**src/rtl/vrf_wb_seq_if.sv**
```systemverilog
// Result-group input and VRF write-port bundle for vrf_wb_seq.
interface vrf_wb_seq_if #(
   parameter int unsigned DATA_WIDTH = 32,
   parameter int unsigned REG_NUM    = 32,
   parameter int unsigned LANES      = 4
);
   localparam int unsigned ADDR_B = $clog2(REG_NUM);
   localparam int unsigned ELEM_B = $clog2(LANES);

   logic                          res_valid_i;
   logic                          res_ready_o;
   logic [LANES*DATA_WIDTH-1:0]   res_data_i;
   logic [LANES-1:0]              res_mask_i;
   logic [ADDR_B-1:0]             res_vd_i;
   logic                          wr_req_o;
   logic                          wr_en_o;
   logic                          wr_ready_o;
   logic [ADDR_B-1:0]             wr_addr_o;
   logic [ELEM_B-1:0]             wr_elem_cnt_o;
   logic [DATA_WIDTH-1:0]         wdata_o;
   logic                          busy_o;

   // Producer of result groups / consumer of VRF writes.
   modport master (
      output res_valid_i, res_data_i, res_mask_i, res_vd_i,
      input  res_ready_o, wr_req_o, wr_en_o, wr_ready_o, wr_addr_o,
      input  wr_elem_cnt_o, wdata_o, busy_o
   );

   // Write-back sequencer side.
   modport slave (
      input  res_valid_i, res_data_i, res_mask_i, res_vd_i,
      output res_ready_o, wr_req_o, wr_en_o, wr_ready_o, wr_addr_o,
      output wr_elem_cnt_o, wdata_o, busy_o
   );
endinterface

```
**src/rtl/vrf_wb_seq.sv**
```systemverilog
// Vector register file write-back sequencer: buffers lane result groups in a
// 2-entry FIFO and serialises each group into one request plus LANES element writes.
module vrf_wb_seq #(
   parameter int unsigned DATA_WIDTH = 32,
   parameter int unsigned REG_NUM    = 32,
   parameter int unsigned LANES      = 4
) (
   input  logic         clk_i,
   input  logic         reset_i,
   vrf_wb_seq_if.slave  bus
);
   localparam int unsigned ADDR_B = $clog2(REG_NUM);
   localparam int unsigned ELEM_B = $clog2(LANES);

   typedef struct packed {
      logic [LANES*DATA_WIDTH-1:0] data;
      logic [LANES-1:0]            mask;
      logic [ADDR_B-1:0]           vd;
   } entry_t;

   typedef enum logic [1:0] {IDLE, REQ, WRITE} state_t;

   state_t              state;
   state_t              state_next;
   entry_t              fifo [2];
   entry_t              head;
   logic                wr_ptr;
   logic                rd_ptr;
   logic [1:0]          count;
   logic [1:0]          count_next;
   logic [ELEM_B-1:0]   elem;
   logic                push;
   logic                pop;
   logic                last_elem;
   logic                wr_req;
   logic                wr_en;
   logic                wr_ready;
   logic [ELEM_B-1:0]   elem_out;
   logic [DATA_WIDTH-1:0] wdata;

   // FIFO handshake and occupancy bookkeeping.
   always_comb begin
      push       = bus.res_valid_i && (count < 2'd2);
      last_elem  = (elem == ELEM_B'(LANES - 1));
      pop        = (state == WRITE) && last_elem;
      count_next = count + {1'b0, push} - {1'b0, pop};
      head       = fifo[rd_ptr];
   end

   // FIFO storage, pointers and count.
   always_ff @(posedge clk_i or posedge reset_i) begin
      if (reset_i) begin
         for (int i = 0; i < 2; i++) fifo[i] <= '0;
         wr_ptr <= 1'b0;
         rd_ptr <= 1'b0;
         count  <= 2'd0;
      end else begin
         if (push) begin
            fifo[wr_ptr] <= '{data: bus.res_data_i, mask: bus.res_mask_i, vd: bus.res_vd_i};
            wr_ptr       <= ~wr_ptr;
         end
         if (pop) rd_ptr <= ~rd_ptr;
         count <= count_next;
      end
   end

   // State register and element counter (cleared in REQ, stepped in WRITE).
   always_ff @(posedge clk_i or posedge reset_i) begin
      if (reset_i) begin
         state <= IDLE;
         elem  <= '0;
      end else begin
         state <= state_next;
         if (state == REQ)        elem <= '0;
         else if (state == WRITE) elem <= elem + ELEM_B'(1);
      end
   end

   // Next-state and write-port decode; the last element pops and chains straight into REQ.
   always_comb begin
      state_next = state;
      wr_req     = 1'b0;
      wr_en      = 1'b0;
      wr_ready   = 1'b0;
      elem_out   = '0;
      wdata      = '0;
      case (state)
         IDLE: begin
            if (count != 2'd0) state_next = REQ;
         end
         REQ: begin
            wr_req     = 1'b1;
            state_next = WRITE;
         end
         WRITE: begin
            elem_out = elem;
            wdata    = head.data[elem*DATA_WIDTH +: DATA_WIDTH];
            wr_en    = head.mask[elem];
            if (last_elem) begin
               wr_ready   = 1'b1;
               state_next = (count_next != 2'd0) ? REQ : IDLE;
            end
         end
         default: state_next = IDLE;
      endcase
   end

   // Outputs are decoded from registered state only.
   assign bus.res_ready_o   = (count < 2'd2);
   assign bus.wr_req_o      = wr_req;
   assign bus.wr_en_o       = wr_en;
   assign bus.wr_ready_o    = wr_ready;
   assign bus.wr_addr_o     = head.vd;
   assign bus.wr_elem_cnt_o = elem_out;
   assign bus.wdata_o       = wdata;
   assign bus.busy_o        = (state != IDLE) || (count != 2'd0);
endmodule

```
**src/flat_wrapper.sv**
```systemverilog
// flat-port wrapper written by rule: the top's interface ports become plain ports
module vrf_wb_seq_flat 
#(
   parameter int unsigned DATA_WIDTH = 32,
   parameter int unsigned REG_NUM    = 32,
   parameter int unsigned LANES      = 4
)
  (clk_i, reset_i, bus_res_valid_i, bus_res_data_i, bus_res_mask_i, bus_res_vd_i, bus_res_ready_o, bus_wr_req_o, bus_wr_en_o, bus_wr_ready_o, bus_wr_addr_o, bus_wr_elem_cnt_o, bus_wdata_o, bus_busy_o);
  vrf_wb_seq_if #(.DATA_WIDTH(DATA_WIDTH), .REG_NUM(REG_NUM), .LANES(LANES)) bus_i ();
  input  logic clk_i;
  input  logic reset_i;
  input wire logic [$bits(bus_i.res_valid_i)-1:0] bus_res_valid_i;
  input wire logic [$bits(bus_i.res_data_i)-1:0] bus_res_data_i;
  input wire logic [$bits(bus_i.res_mask_i)-1:0] bus_res_mask_i;
  input wire logic [$bits(bus_i.res_vd_i)-1:0] bus_res_vd_i;
  output wire logic [$bits(bus_i.res_ready_o)-1:0] bus_res_ready_o;
  output wire logic [$bits(bus_i.wr_req_o)-1:0] bus_wr_req_o;
  output wire logic [$bits(bus_i.wr_en_o)-1:0] bus_wr_en_o;
  output wire logic [$bits(bus_i.wr_ready_o)-1:0] bus_wr_ready_o;
  output wire logic [$bits(bus_i.wr_addr_o)-1:0] bus_wr_addr_o;
  output wire logic [$bits(bus_i.wr_elem_cnt_o)-1:0] bus_wr_elem_cnt_o;
  output wire logic [$bits(bus_i.wdata_o)-1:0] bus_wdata_o;
  output wire logic [$bits(bus_i.busy_o)-1:0] bus_busy_o;
  assign bus_i.res_valid_i = bus_res_valid_i;
  assign bus_i.res_data_i = bus_res_data_i;
  assign bus_i.res_mask_i = bus_res_mask_i;
  assign bus_i.res_vd_i = bus_res_vd_i;
  assign bus_res_ready_o = bus_i.res_ready_o;
  assign bus_wr_req_o = bus_i.wr_req_o;
  assign bus_wr_en_o = bus_i.wr_en_o;
  assign bus_wr_ready_o = bus_i.wr_ready_o;
  assign bus_wr_addr_o = bus_i.wr_addr_o;
  assign bus_wr_elem_cnt_o = bus_i.wr_elem_cnt_o;
  assign bus_wdata_o = bus_i.wdata_o;
  assign bus_busy_o = bus_i.busy_o;
  vrf_wb_seq #(.DATA_WIDTH(DATA_WIDTH), .REG_NUM(REG_NUM), .LANES(LANES)) u_core (.clk_i(clk_i), .reset_i(reset_i), .bus(bus_i));
endmodule
```
**config.mk**
```make
export PLATFORM = asap7
export DESIGN_NAME = vrf_wb_seq_flat
export DESIGN_NICKNAME = d
export VERILOG_FILES = /design/src/rtl/vrf_wb_seq_if.sv /design/src/rtl/vrf_wb_seq.sv /design/src/flat_wrapper.sv
export SDC_FILE = /design/constraint.sdc
export NUM_CORES = 1
export LEC_CHECK = 0
export BUFFER_PORTS_ARGS = -buffer_cell BUFx2_ASAP7_75t_R
export CORE_ASPECT_RATIO = 0.75
export CORE_MARGIN = 2.5
export CORE_UTILIZATION = 31
export CORNER = WC
export DETAILED_ROUTE_END_ITERATION = 10
export SYNTH_ARGS = -nofsm -noshare
export SYNTH_HDL_FRONTEND = slang
export SYNTH_SLANG_ARGS = --single-unit
```
**constraint.sdc**
```tcl
# times in ps, capacitances in fF
create_clock -name clk_i -period 2220 [get_ports clk_i]
set_clock_uncertainty 15 [all_clocks]
set_input_delay 111 -clock clk_i [delete_from_list [all_inputs] [get_ports clk_i]]
set_output_delay 111 -clock clk_i [all_outputs]
set_load 5 [all_outputs]
```
# ---- After elaboration in Yosys (flattened, before gate mapping)
# Index checks and enable logic that the tools add are counted.
dict set report classes {
  magnitude_cmp 5
  n_reduce_logical 10
  addsub 3
  n_mux 20
  n_bitwise 4
  n_shift 1
  n_eq_ne 5
}
# cell count
set ops {}
lappend ops {{137-bit 2-to-1 mux} 4}
lappend ops {{274-bit bitwise mux} 1}
lappend ops {{137-bit demux with 1-bit select} 1}
lappend ops {{128-bit by 8-bit variable part select with 32-bit output} 1}
lappend ops {{32-bit 2-to-1 mux} 1}
lappend ops {{2-bit 2-to-1 mux} 5}
lappend ops {{2-bit nonzero test} 4}
lappend ops {{1-bit 2-to-1 mux} 6}
lappend ops {{2-bit case mux with 3 select lines} 1}
lappend ops {{2-bit == test, second input constant} 2}
lappend ops {{2-bit >= comparator, second input constant} 2}
lappend ops {{2-bit by 1-bit != test with 1-bit output, second input constant} 2}
lappend ops {{1-bit NOT with 2-bit output} 2}
lappend ops {{1-bit logical AND} 3}
lappend ops {{2-bit by 3-bit less-than comparator with 1-bit output, second input constant} 1}
lappend ops {{2-bit by 1-bit adder with 2-bit output} 1}
lappend ops {{2-bit by 1-bit adder with 2-bit output, second input constant} 1}
lappend ops {{1-bit binary-select mux with 2-bit select} 1}
lappend ops {{2-bit by 1-bit == test with 1-bit output, second input constant} 1}
lappend ops {{2-bit zero test} 1}
lappend ops {{2-bit by 1-bit less-than comparator with 1-bit output, second input constant} 1}
lappend ops {{2-bit less-than comparator, second input constant} 1}
lappend ops {{1-bit NOT} 2}
lappend ops {{2-bit AND reduction} 1}
lappend ops {{other kinds (2)} 2}
dict set report totals {
  output_inout_bits 44
  inputBits 140
  wordCells 59
  reg_bits 282
}

# ---- Logic depth before layout (Yosys ltp)
# Gate-level depths: netlist of run 1.
dict set report logic_depth {
  word_depth 8
  mapped_depth 7
  mapped_depth_nobuf 5
}

# ---- Least setup slack after synthesis of run 1
# No wires, ideal clock.
dict set report synth_timing {
  path_type {reg2out}
  start {register u_core.state[1]}
  end {output port bus_wdata_o[10]}
  arrival_time_ps 376.6
  t_required_ps 2094.0
  stages_incl_launch_ff 6
  n_path_buf 1
  setup_slack_ps 1717.4
  cell_sequence {DFFASRHQNx1 -> INVx2 -> AND4x1 -> BUFx2 -> OA211x2 -> OR4x1}
}
dict set report synth_between {
  elab_chain_cells 2
}
# item line
set synth_rtl {}
lappend synth_rtl {{start, declared} vrf_wb_seq.sv:23} ;# state_t state;
lappend synth_rtl {{start signal, assigned} vrf_wb_seq.sv:73} ;# state <= state_next;
lappend synth_rtl {{2-bit == test} vrf_wb_seq.sv:87} ;# case (state)
lappend synth_rtl {{32-bit 2-to-1 mux} vrf_wb_seq.sv:87}
lappend synth_rtl {{end, declared} flat_wrapper.sv:22} ;# output wire logic [$bits(bus_i.wdata_o)-1:0] bus_wdata_o;
# No other way between the ends.

# ---- Final worst setup path of run 1
dict set report layout_timing {
  start {register u_core.elem[0]}
  end {output port bus_wdata_o[14]}
}
dict set report layout_between {
  elab_chain_cells 2
}
# item line
set layout_rtl {}
lappend layout_rtl {{start, declared} vrf_wb_seq.sv:31} ;# logic [ELEM_B-1:0] elem;
lappend layout_rtl {{start signal, assigned} vrf_wb_seq.sv:75} ;# else if (state == WRITE) elem <= elem + ELEM_B'(1);
lappend layout_rtl {{128-bit by 8-bit variable part select with 32-bit output} vrf_wb_seq.sv:97} ;# wdata = head.data[elem*DATA_WIDTH +: DATA_WIDTH];
lappend layout_rtl {{32-bit 2-to-1 mux} vrf_wb_seq.sv:87}
# No other way between the ends.

==> results.toml, run 1 <==
[cells_and_area]
multi_input_area_um2 = 86.8
final_common_cell = "NAND2x1"
synthToLayoutAreaGrowth_pct = 18.7
antenna_cells = 0
layout_common_cells = "NAND2x1, BUFx2, DFFASRHQNx1, TIEHIx1, OA21x2"
fill_cells = 3182
drive_gt1_share_pct = 39.3
nets = 2053
seqCellArea_um2 = 107

[yosys]
ys_seq_elements = 282
synth_comb_area_leader = "compound AO/OA/AOI/OAI gates"
synth_compound_area_share_pct = 21.4
avgSynthCellArea_um2 = 0.147
synth_flop_cell = "DFFASRHQNx1"
synthCells = 1423
synth_fa_ha_area_share_pct = 0
syn_area_um2 = 209
ys_seq_area_share_pct = 51.2
async_reset_ff_share_pct = 100
synth_cell_types = 24
synth_xor_area_share_pct = 0.384
yosys_warnings = 1
synthSimpleGateAreaFrac_pct = 19.8

[routing]
drc = 0
vias = 14500
drt_iter0_markers = 314
viasPerCell = 6.82
avgRoutedWirePerCell_um = 2.28
drtAntennaViolNets = 0
firstDrtPassIters = 4
wirelength_um = 4870

[floorplanning]
io-pin-count = 184
core_um2 = 662
die-height_um = 27.5
dieArea_um2 = 961
die_w_um = 35.0
num_rows = 82
start_util_pct = 31.5

[sta]
setup-tns-final_ps = 0
rsz0062_at_grt = "false"
hold_slack_ps = 7.33
relSlewSlack_pct = 15.7
fmaxAchievable_mhz = 1020
finalCritPeriodShare_pct = 44.0
finalSetupViolCount = 0
period_needed_ps = 977
worst_slew_pin_slew_ps = 270
drv_slew = 0
hold_violations = 0

[setup_path]
cp-end-kind = "output pin"
startpoint_type = "register"
worstSetupStartpoint = "u_core.elem[0]$_DFFE_PP0P_"
worstPathMaxFanout = 71
crit_required_ps = 2094
r2r_start = "u_core.count[1]$_DFF_PP0_"
crit_arrival_ps = 851
r2r_slack_ps = 1418
crit_type = "reg -> out"
r2r_cells = 5
r2r-end = "u_core.fifo[87]$_DFFE_PP0P_"

[cts]
cts.sinks = 282
clock_latency_ps = 126
clk_path_buf_depth = 3
clk_pin_slew_ps = 23
cts_tree = "done"
clk_root_buffer_cell = "BUFx8"
cts_hold_buf = 24
cts_resized = 0
cts_buffers = 18
htreeDepth = 1
cts_setup_buffers = 0

[global_route]
grt_pass1_vias = 12900
grt_pass1_wl_um = 7360
grt_max_degree = 72
gr-total-overflow = 0
grtUsageTotal_pct = 5.87

[worst_hold_path]
hold_end = "u_core.fifo[36]$_DFFE_PP0P_"
hold_path_class = "in -> reg"
min_from = "bus_res_data_i[27]"
min_path_cells = 2

[status]
status = "finished, final reports clean"

[pwr]
ir_worst_vdd_mv = 0.716
leakage_uw = 2.33
powerDensity_mw_per_mm2 = 2410

[placement]
dp_hpwl_um = 3250
numPortBuffers = 183
gp_routability_congestion = 0.533

[run]
maxCapViolCount = 0
## layout make-up
type | count | share of cell area, %
flip-flops and latches | 282 | 43.1
multi-input cells | 888 | 35.0
repair buffers | 297 | 8.99
tie cells | 282 | 4.98
clock buffers | 28 | 2.79
inverters | 144 | 2.58
well taps | 206 | 2.42
clock inverters | 3 | 0.112
## synthesized netlist by cell type, types with 2 or more instances
cell type    number  area share [%]
AND2x2            6            0.25
AND3x1            5            0.21
AND4x1            5            0.24
AO21x1            2           0.084
AOI21x1           5            0.28
BUFx2            54             1.9
BUFx3            52             2.2
DFFASRHQNx1     282              51
INVx1           141             3.0
INVx2             2           0.056
NAND2x1         408              17
OA211x2         135             7.5
OA21x2          275              13
OR2x2             3            0.13
OR3x1             2           0.084
OR4x1            34             1.7
XNOR2x2           5            0.38
## worst max path at each step
stage                                           end  slack (ps)
after global routing                bus_wdata_o[12]        1219
after floorplan           u_core.count[0]$_DFF_PP0_         721
final                               bus_wdata_o[14]        1243
after global placement               bus_wdata_o[9]        1414
after detailed placement            bus_wdata_o[13]        1405
after CTS                           bus_wdata_o[13]        1266
## power by group
part	switching [µW]	internal [µW]	total [µW]
clock network	41.9	50.9	92.9
registers	46.8	210	257
logic	114	132	247
total	202	393	598
## registers in the layout, indices dropped and copies added, names as in the netlist
| signal | count |
|---|---|
| u_core.fifo | 274 |
| u_core.count | 2 |
| u_core.elem | 2 |
| u_core.state | 2 |
| u_core.rd_ptr | 1 |
| u_core.wr_ptr | 1 |
## per-stage QoR
stage	power (µW)	cell area, µm²	instances	setup slack, ps	util, %
finish	598	248	2130	1243	37.4
global route	621	248	2130	1219	37.4
CTS	599	243	2059	1266	36.6
detailed placement	504	234	2004	1405	35.3
global placement	502	234	2004	1414	35.3
floorplan	471	221	1704	721	-
## critical path, cell delays in order, from the launching register on
cell and delay [ps]:
DFFASRHQNx1 165, BUFx5 125, BUFx5 139, NAND2x1 28
OA211x2 65, OR4x1 61, BUFx2 46
## cell families after synthesis
| group | after synthesis |
|---|---|
| AO/OA/AOI/OAI | 418 |
| XOR/XNOR | 5 |
| buffers and inverters | 252 |
| flip-flops | 282 |
| other | 1 |
| AND/OR/NAND/NOR | 465 |
## per-layer routing
| layer | GRT usage (%) | up-vias | wire length [µm] |
|---|---|---|---|
| M7 | 0 | - | 0 |
| M6 | 0 | 0 | 1 |
| M5 | 1.37 | 2 | 186 |
| M4 | 3.03 | 125 | 513 |
| M3 | 10.7 | 721 | 2180 |
| M2 | 13.8 | 8321 | 1980 |
| M1 | - | 5368 | - |
(Power assumes the default switching activity.)
==> inputs of run 2 (changes only) <==
==> constraint.sdc (replaced) <==
# times in ps, capacitances in fF
create_clock -name clk_i -period 990 [get_ports clk_i]
set_clock_uncertainty 15 [all_clocks]
set_input_delay 49.5 -clock clk_i [delete_from_list [all_inputs] [get_ports clk_i]]
set_output_delay 49.5 -clock clk_i [all_outputs]
set_load 5 [all_outputs]
==> results.toml, run 2 (same netlist as run 1, synthesis figures left out) <==
[routing]
wl_m4_um = 519
drc = 0
drt_iter0_markers = 269
firstDrtPassIters = 4
wl_m3_um = 2500
m2Wirelength_um = 2100
wirelength_um = 5310
drtAntennaViolNets = 0
avgRoutedWirePerCell_um = 2.05
viasPerCell = 6.43
vias = 16700

[setup_path]
worst_path_largest_cell_delay_ps = 143
crit_type = "reg -> out"
worstPathMaxFanout = 17
crit_required_ps = 926
cp-end-kind = "output pin"
crit_arrival_ps = 735
startpoint_type = "register"
slowest_stage = "DFFASRHQNx1"
path_cells = "INVx3, AND4x1, BUFx2, OA211x2, OR4x1, BUFx2"
crit_top_cell = "BUFx2"

[sta]
hold_slack_ps = 3.25
rsz0062_at_grt = "false"
worst_slew_pin_slew_ps = 282
setup-tns-final_ps = 0
finalCritPeriodShare_pct = 80.8
relSlewSlack_pct = 11.9
period_needed_ps = 800
hold_violations = 0
finalSetupViolCount = 0
drv_slew = 0
fmaxAchievable_mhz = 1250

[cts]
clk_path_buf_depth = 3
cts_setup_buffers = 0
cts_tree = "done"
htreeDepth = 1
clock_latency_ps = 126
cts_buffers = 18
clk_root_buffer_cell = "BUFx8"
clk_pin_slew_ps = 25
cts.sinks = 282

[global_route]
gr-usage-m3_pct = 12.3
use_m2_pct = 15.2
grt_pass1_vias = 14800
grt.busiest_layer = "M2"
grt_max_degree = 85
gr-total-overflow = 0
grt_pass1_wl_um = 8070
grtUsageTotal_pct = 6.34
use_m4_pct = 2.17

[floorplanning]
start_util_pct = 31.5
core_um2 = 662
die_w_um = 35.0
num_rows = 82
io-pin-count = 184
die-height_um = 27.5
dieArea_um2 = 961

[cells_and_area]
stdcell_count = 2593
final_common_cell = "BUFx2"
antenna_cells = 0
synthToLayoutAreaGrowth_pct = 34.8
largest_reg_flops = 274
top_register = "u_core.fifo"
fill_cells = 3242
post-route-util_pct = 42.5
layout_common_cells = "BUFx2, NAND2x1, DFFASRHQNx1, TIEHIx1, OA21x2"
nets = 2516
drive_gt1_share_pct = 51.1

[placement]
dp_cells = 2021
numPortBuffers = 183
gp_routability_congestion = 0.539
dp_hpwl_um = 3460

[worst_hold_path]
hold_path_class = "in -> async"

[status]
status = "finished, final reports clean"

[pwr]
powerDensity_mw_per_mm2 = 5050
leakage_uw = 2.77
ir_worst_vdd_mv = 2.25

[run]
maxCapViolCount = 0
run 2: timing repair:
| item | CTS | global route |
|---|---|---|
| hold buffers | 411 | 130 |
| endpoints found under the hold margin | 344 | 145 |
| gates resized for setup | 0 | 0 |
run 2: routing by layer:
metal | vias up | part of all wire, %
M2 | 9368 | 39
M4 | 139 | 9.8
M1 | 6294 | -
M7 | - | 0
M3 | 875 | 47
M5 | 0 | 3.6
M6 | 0 | 0
run 2: layout make-up:
| type | count | area (µm²) | share of cell area, % |
|---|---|---|---|
| flip-flops and latches | 282 | 107 | 38.0 |
| repair buffers | 760 | 56.0 | 19.9 |
| clock buffers | 28 | 6.78 | 2.41 |
| clock inverters | 3 | 0.306 | 0.109 |
| multi-input cells | 888 | 86.8 | 30.8 |
| inverters | 144 | 6.43 | 2.28 |
| tie cells | 282 | 12.3 | 4.38 |
| well taps | 206 | 6.01 | 2.13 |
run 2: per-stage QoR:
stage,cell area (µm²),total power (µW),setup WS [ps]
detailed placement,235,1130,311
CTS,272,1410,170
finish,282,1420,190
global route,282,1480,148
floorplan,221,1050,253
global placement,235,1130,329
run 2: worst paths after layout:
path | startpoint | endpoint | slack [ps] | cells after the start
worst min register to register | u_core.fifo[137]$_DFFE_PP0P_ | u_core.fifo[137]$_DFFE_PP0P_ | 87 | 2
worst max-delay path | u_core.rd_ptr$_DFFE_PP0P_ | bus_wdata_o[2] | 190 | 6
worst min-delay path | reset_i | u_core.fifo[92]$_DFFE_PP0P_ | 3 | 4
worst max register to register | u_core.count[1]$_DFF_PP0_ | u_core.fifo[187]$_DFFE_PP0P_ | 368 | 5
max in group asynchronous | reset_i | u_core.fifo[154]$_DFFE_PP0P_ | 722 | 5
min in group clk_i | bus_res_data_i[69] | u_core.fifo[78]$_DFFE_PP0P_ | 4 | 4
run 2: report_power, final:
group          internal (µW)  total (µW)  leakage, µW  switching, µW
sequential               471         577        0.771            106
clock                    112         206        0.148           94.5
combinational            359         639         1.85            278
total                    941        1420         2.77            479
run 2: worst max-delay path: cells and delay by family, from the launching register on:
kind / cells / cell delay (ps)
compound gates: 1 / 60
buf+inv: 3 / 210
flops: 1 / 143
simple gates: 2 / 174
==> inputs of run 3 (changes only) <==
==> constraint.sdc (replaced) <==
# times in ps, capacitances in fF
create_clock -name clk_i -period 690 [get_ports clk_i]
set_clock_uncertainty 15 [all_clocks]
set_input_delay 34.5 -clock clk_i [delete_from_list [all_inputs] [get_ports clk_i]]
set_output_delay 34.5 -clock clk_i [all_outputs]
set_load 5 [all_outputs]
==> results.toml, run 3 (same netlist as run 1, synthesis figures left out) <==
[status]
status = "finished, final reports clean"

[cells_and_area]
top_register = "u_core.fifo"
final_common_cell = "BUFx2"
drive_gt1_share_pct = 52.5
nets = 2580
fill_cells = 3243
antenna_cells = 0
synthToLayoutAreaGrowth_pct = 37.8
final_area_um2 = 288
layout_common_cells = "BUFx2, NAND2x1, DFFASRHQNx1, TIEHIx1, OA21x2"
largest_reg_flops = 274

[pwr]
ir_worst_vdd_mv = 2.89
leakage_uw = 2.89
p_clk_share_pct = 15.0
p_sw_uw = 699
power_frac_comb_pct = 45.5
seq_power_share_pct = 39.5
powerDensity_mw_per_mm2 = 7230
p_int_uw = 1380
swShare_pct = 33.6

[sta]
hold_violations = 0
period_needed_ps = 650
setup-tns-final_ps = 0
finalCritPeriodShare_pct = 94.2
worst_slack_ps = 39.9
rsz0062_at_grt = "false"
finalSetupViolCount = 0
worst_slew_pin_slew_ps = 256
relSlewSlack_pct = 20.1
fmaxAchievable_mhz = 1540
drv_slew = 0
hold_slack_ps = 5.98

[cts]
cts.sinks = 282
htreeDepth = 1
clk_root_buffer_cell = "BUFx8"
clk_path_buf_depth = 3
clk_pin_slew_ps = 26
cts_buffers = 18
cts_tree = "done"
clock_latency_ps = 127

[run]
maxCapViolCount = 0

[routing]
wl_m4_um = 540
top_layer = "M5"
drt_iter0_markers = 240
wl_m3_um = 2570
drc = 0
m2Wirelength_um = 2130
firstDrtPassIters = 6
viasPerCell = 6.37
avgRoutedWirePerCell_um = 2.05
drtAntennaViolNets = 0
wirelength_um = 5450
vias = 16900

[setup_path]
r2r_start = "u_core.count[1]$_DFF_PP0_"
path_cells = "INVx1, AND4x2, BUFx2, OA211x2, OR4x1, BUFx2"
crit_arrival_ps = 601
cp_num_buf_inv = 3
r2r-end = "u_core.fifo[188]$_DFFE_PP0P_"
crit_required_ps = 641
crit_top_cell = "BUFx2"
endpoint = "bus_wdata_o[30]"
r2r_slack_ps = 114
critical_path.top_delay_family = "buffers and inverters"
worstPathMaxFanout = 13
cp-end-kind = "output pin"
r2r_cells = 5
worst_path_largest_cell_delay_ps = 117
startpoint_type = "register"
crit_cells = 6
worstSetupStartpoint = "u_core.elem[1]$_DFFE_PP0P_"
crit_type = "reg -> out"
slowest_stage = "DFFASRHQNx1"

[worst_hold_path]
hold_path_class = "in -> reg"
min_from = "bus_res_data_i[119]"

[floorplanning]
die_w_um = 35.0
num_rows = 82
io-pin-count = 184
core_um2 = 662
start_util_pct = 31.5
dieArea_um2 = 961
die-height_um = 27.5

[placement]
dp_hpwl_um = 3540
gp_routability_congestion = 0.544
dpl_worst_slack_ps = 113
post_dp_cell_area_um2 = 238
numPortBuffers = 183

[global_route]
gr-total-overflow = 0
grt_pass1_wl_um = 8200
grt_max_degree = 78
grtUsageTotal_pct = 6.48
grt_pass1_vias = 15100
-- run 3: cell count changes in the layout (fill, tap and decap cells not counted), sizes merged --
cell	delta
BUF	+62
INV	+2
AND4	+1
-- run 3: what timing repair did --
action                     CTS  global route
hold endpoints to repair   346            89
cloned                       1             0
setup endpoints to repair   30            29
hold buffers               419           152
setup buffers                4             7
pin swaps                    1             2
-- run 3: cell type report --
class | instances | area (µm²) | share of cell area, %
inverters | 144 | 6.50 | 2.26
tie cells | 282 | 12.3 | 4.29
clock buffers | 27 | 7.07 | 2.46
clock inverters | 5 | 0.481 | 0.167
multi-input cells | 889 | 86.9 | 30.2
flip-flops and latches | 282 | 107 | 37.1
repair buffers | 823 | 61.6 | 21.4
well taps | 206 | 6.01 | 2.09
-- run 3: layer usage --
| metal | track usage (%) | vias to the layer above |
|---|---|---|
| M7 | 0 | - |
| M6 | 0 | 0 |
| M5 | 1.24 | 0 |
| M4 | 2.03 | 143 |
| M3 | 12.7 | 880 |
| M2 | 15.6 | 9482 |
| M1 | - | 6426 |
-- run 3: metrics by stage --
| step | power [µW] | cells | util [%] |
|---|---|---|---|
| 3_3_place_gp | 1630 | 2043 | 35.9 |
| 4_1_cts | 2050 | 2499 | 41.7 |
| 3_5_place_dp | 1630 | 2043 | 35.9 |
| 5_1_grt | 2160 | 2658 | 43.5 |
| 2_1_floorplan | 1500 | 1704 | - |
| 6_report | 2080 | 2658 | 43.5 |
-- run 3: worst min-delay path, cell delays in order --
cell	delay (ps)
BUFx2	23
BUFx2	26
BUFx2	26
BUFx2	28
OA21x2	35
-- run 3: how the worst min path moves through the flow --
stage | endpoint | slack [ps] | cells after the start
2_1_floorplan | u_core.fifo[137]$_DFFE_PP0P_ | 34 | 1
3_3_place_gp | u_core.fifo[228]$_DFFE_PP0P_ | 62 | 2
3_5_place_dp | u_core.fifo[231]$_DFFE_PP0P_ | 62 | 2
4_1_cts | u_core.fifo[66]$_DFFE_PP0P_ | -73 | 2
5_1_grt | u_core.fifo[141]$_DFFE_PP0P_ | 0.2 | 5
6_report | u_core.fifo[265]$_DFFE_PP0P_ | 6 | 5
-- run 3: power by group through the flow --
| stage | logic, µW | clock network (µW) | registers [µW] |
|---|---|---|---|
| floorplan | 690 | 0 | 814 |
| global route | 998 | 328 | 835 |
| CTS | 908 | 316 | 825 |
| finish | 948 | 312 | 822 |
| detailed placement | 800 | 0 | 834 |
| global placement | 795 | 0 | 833 |
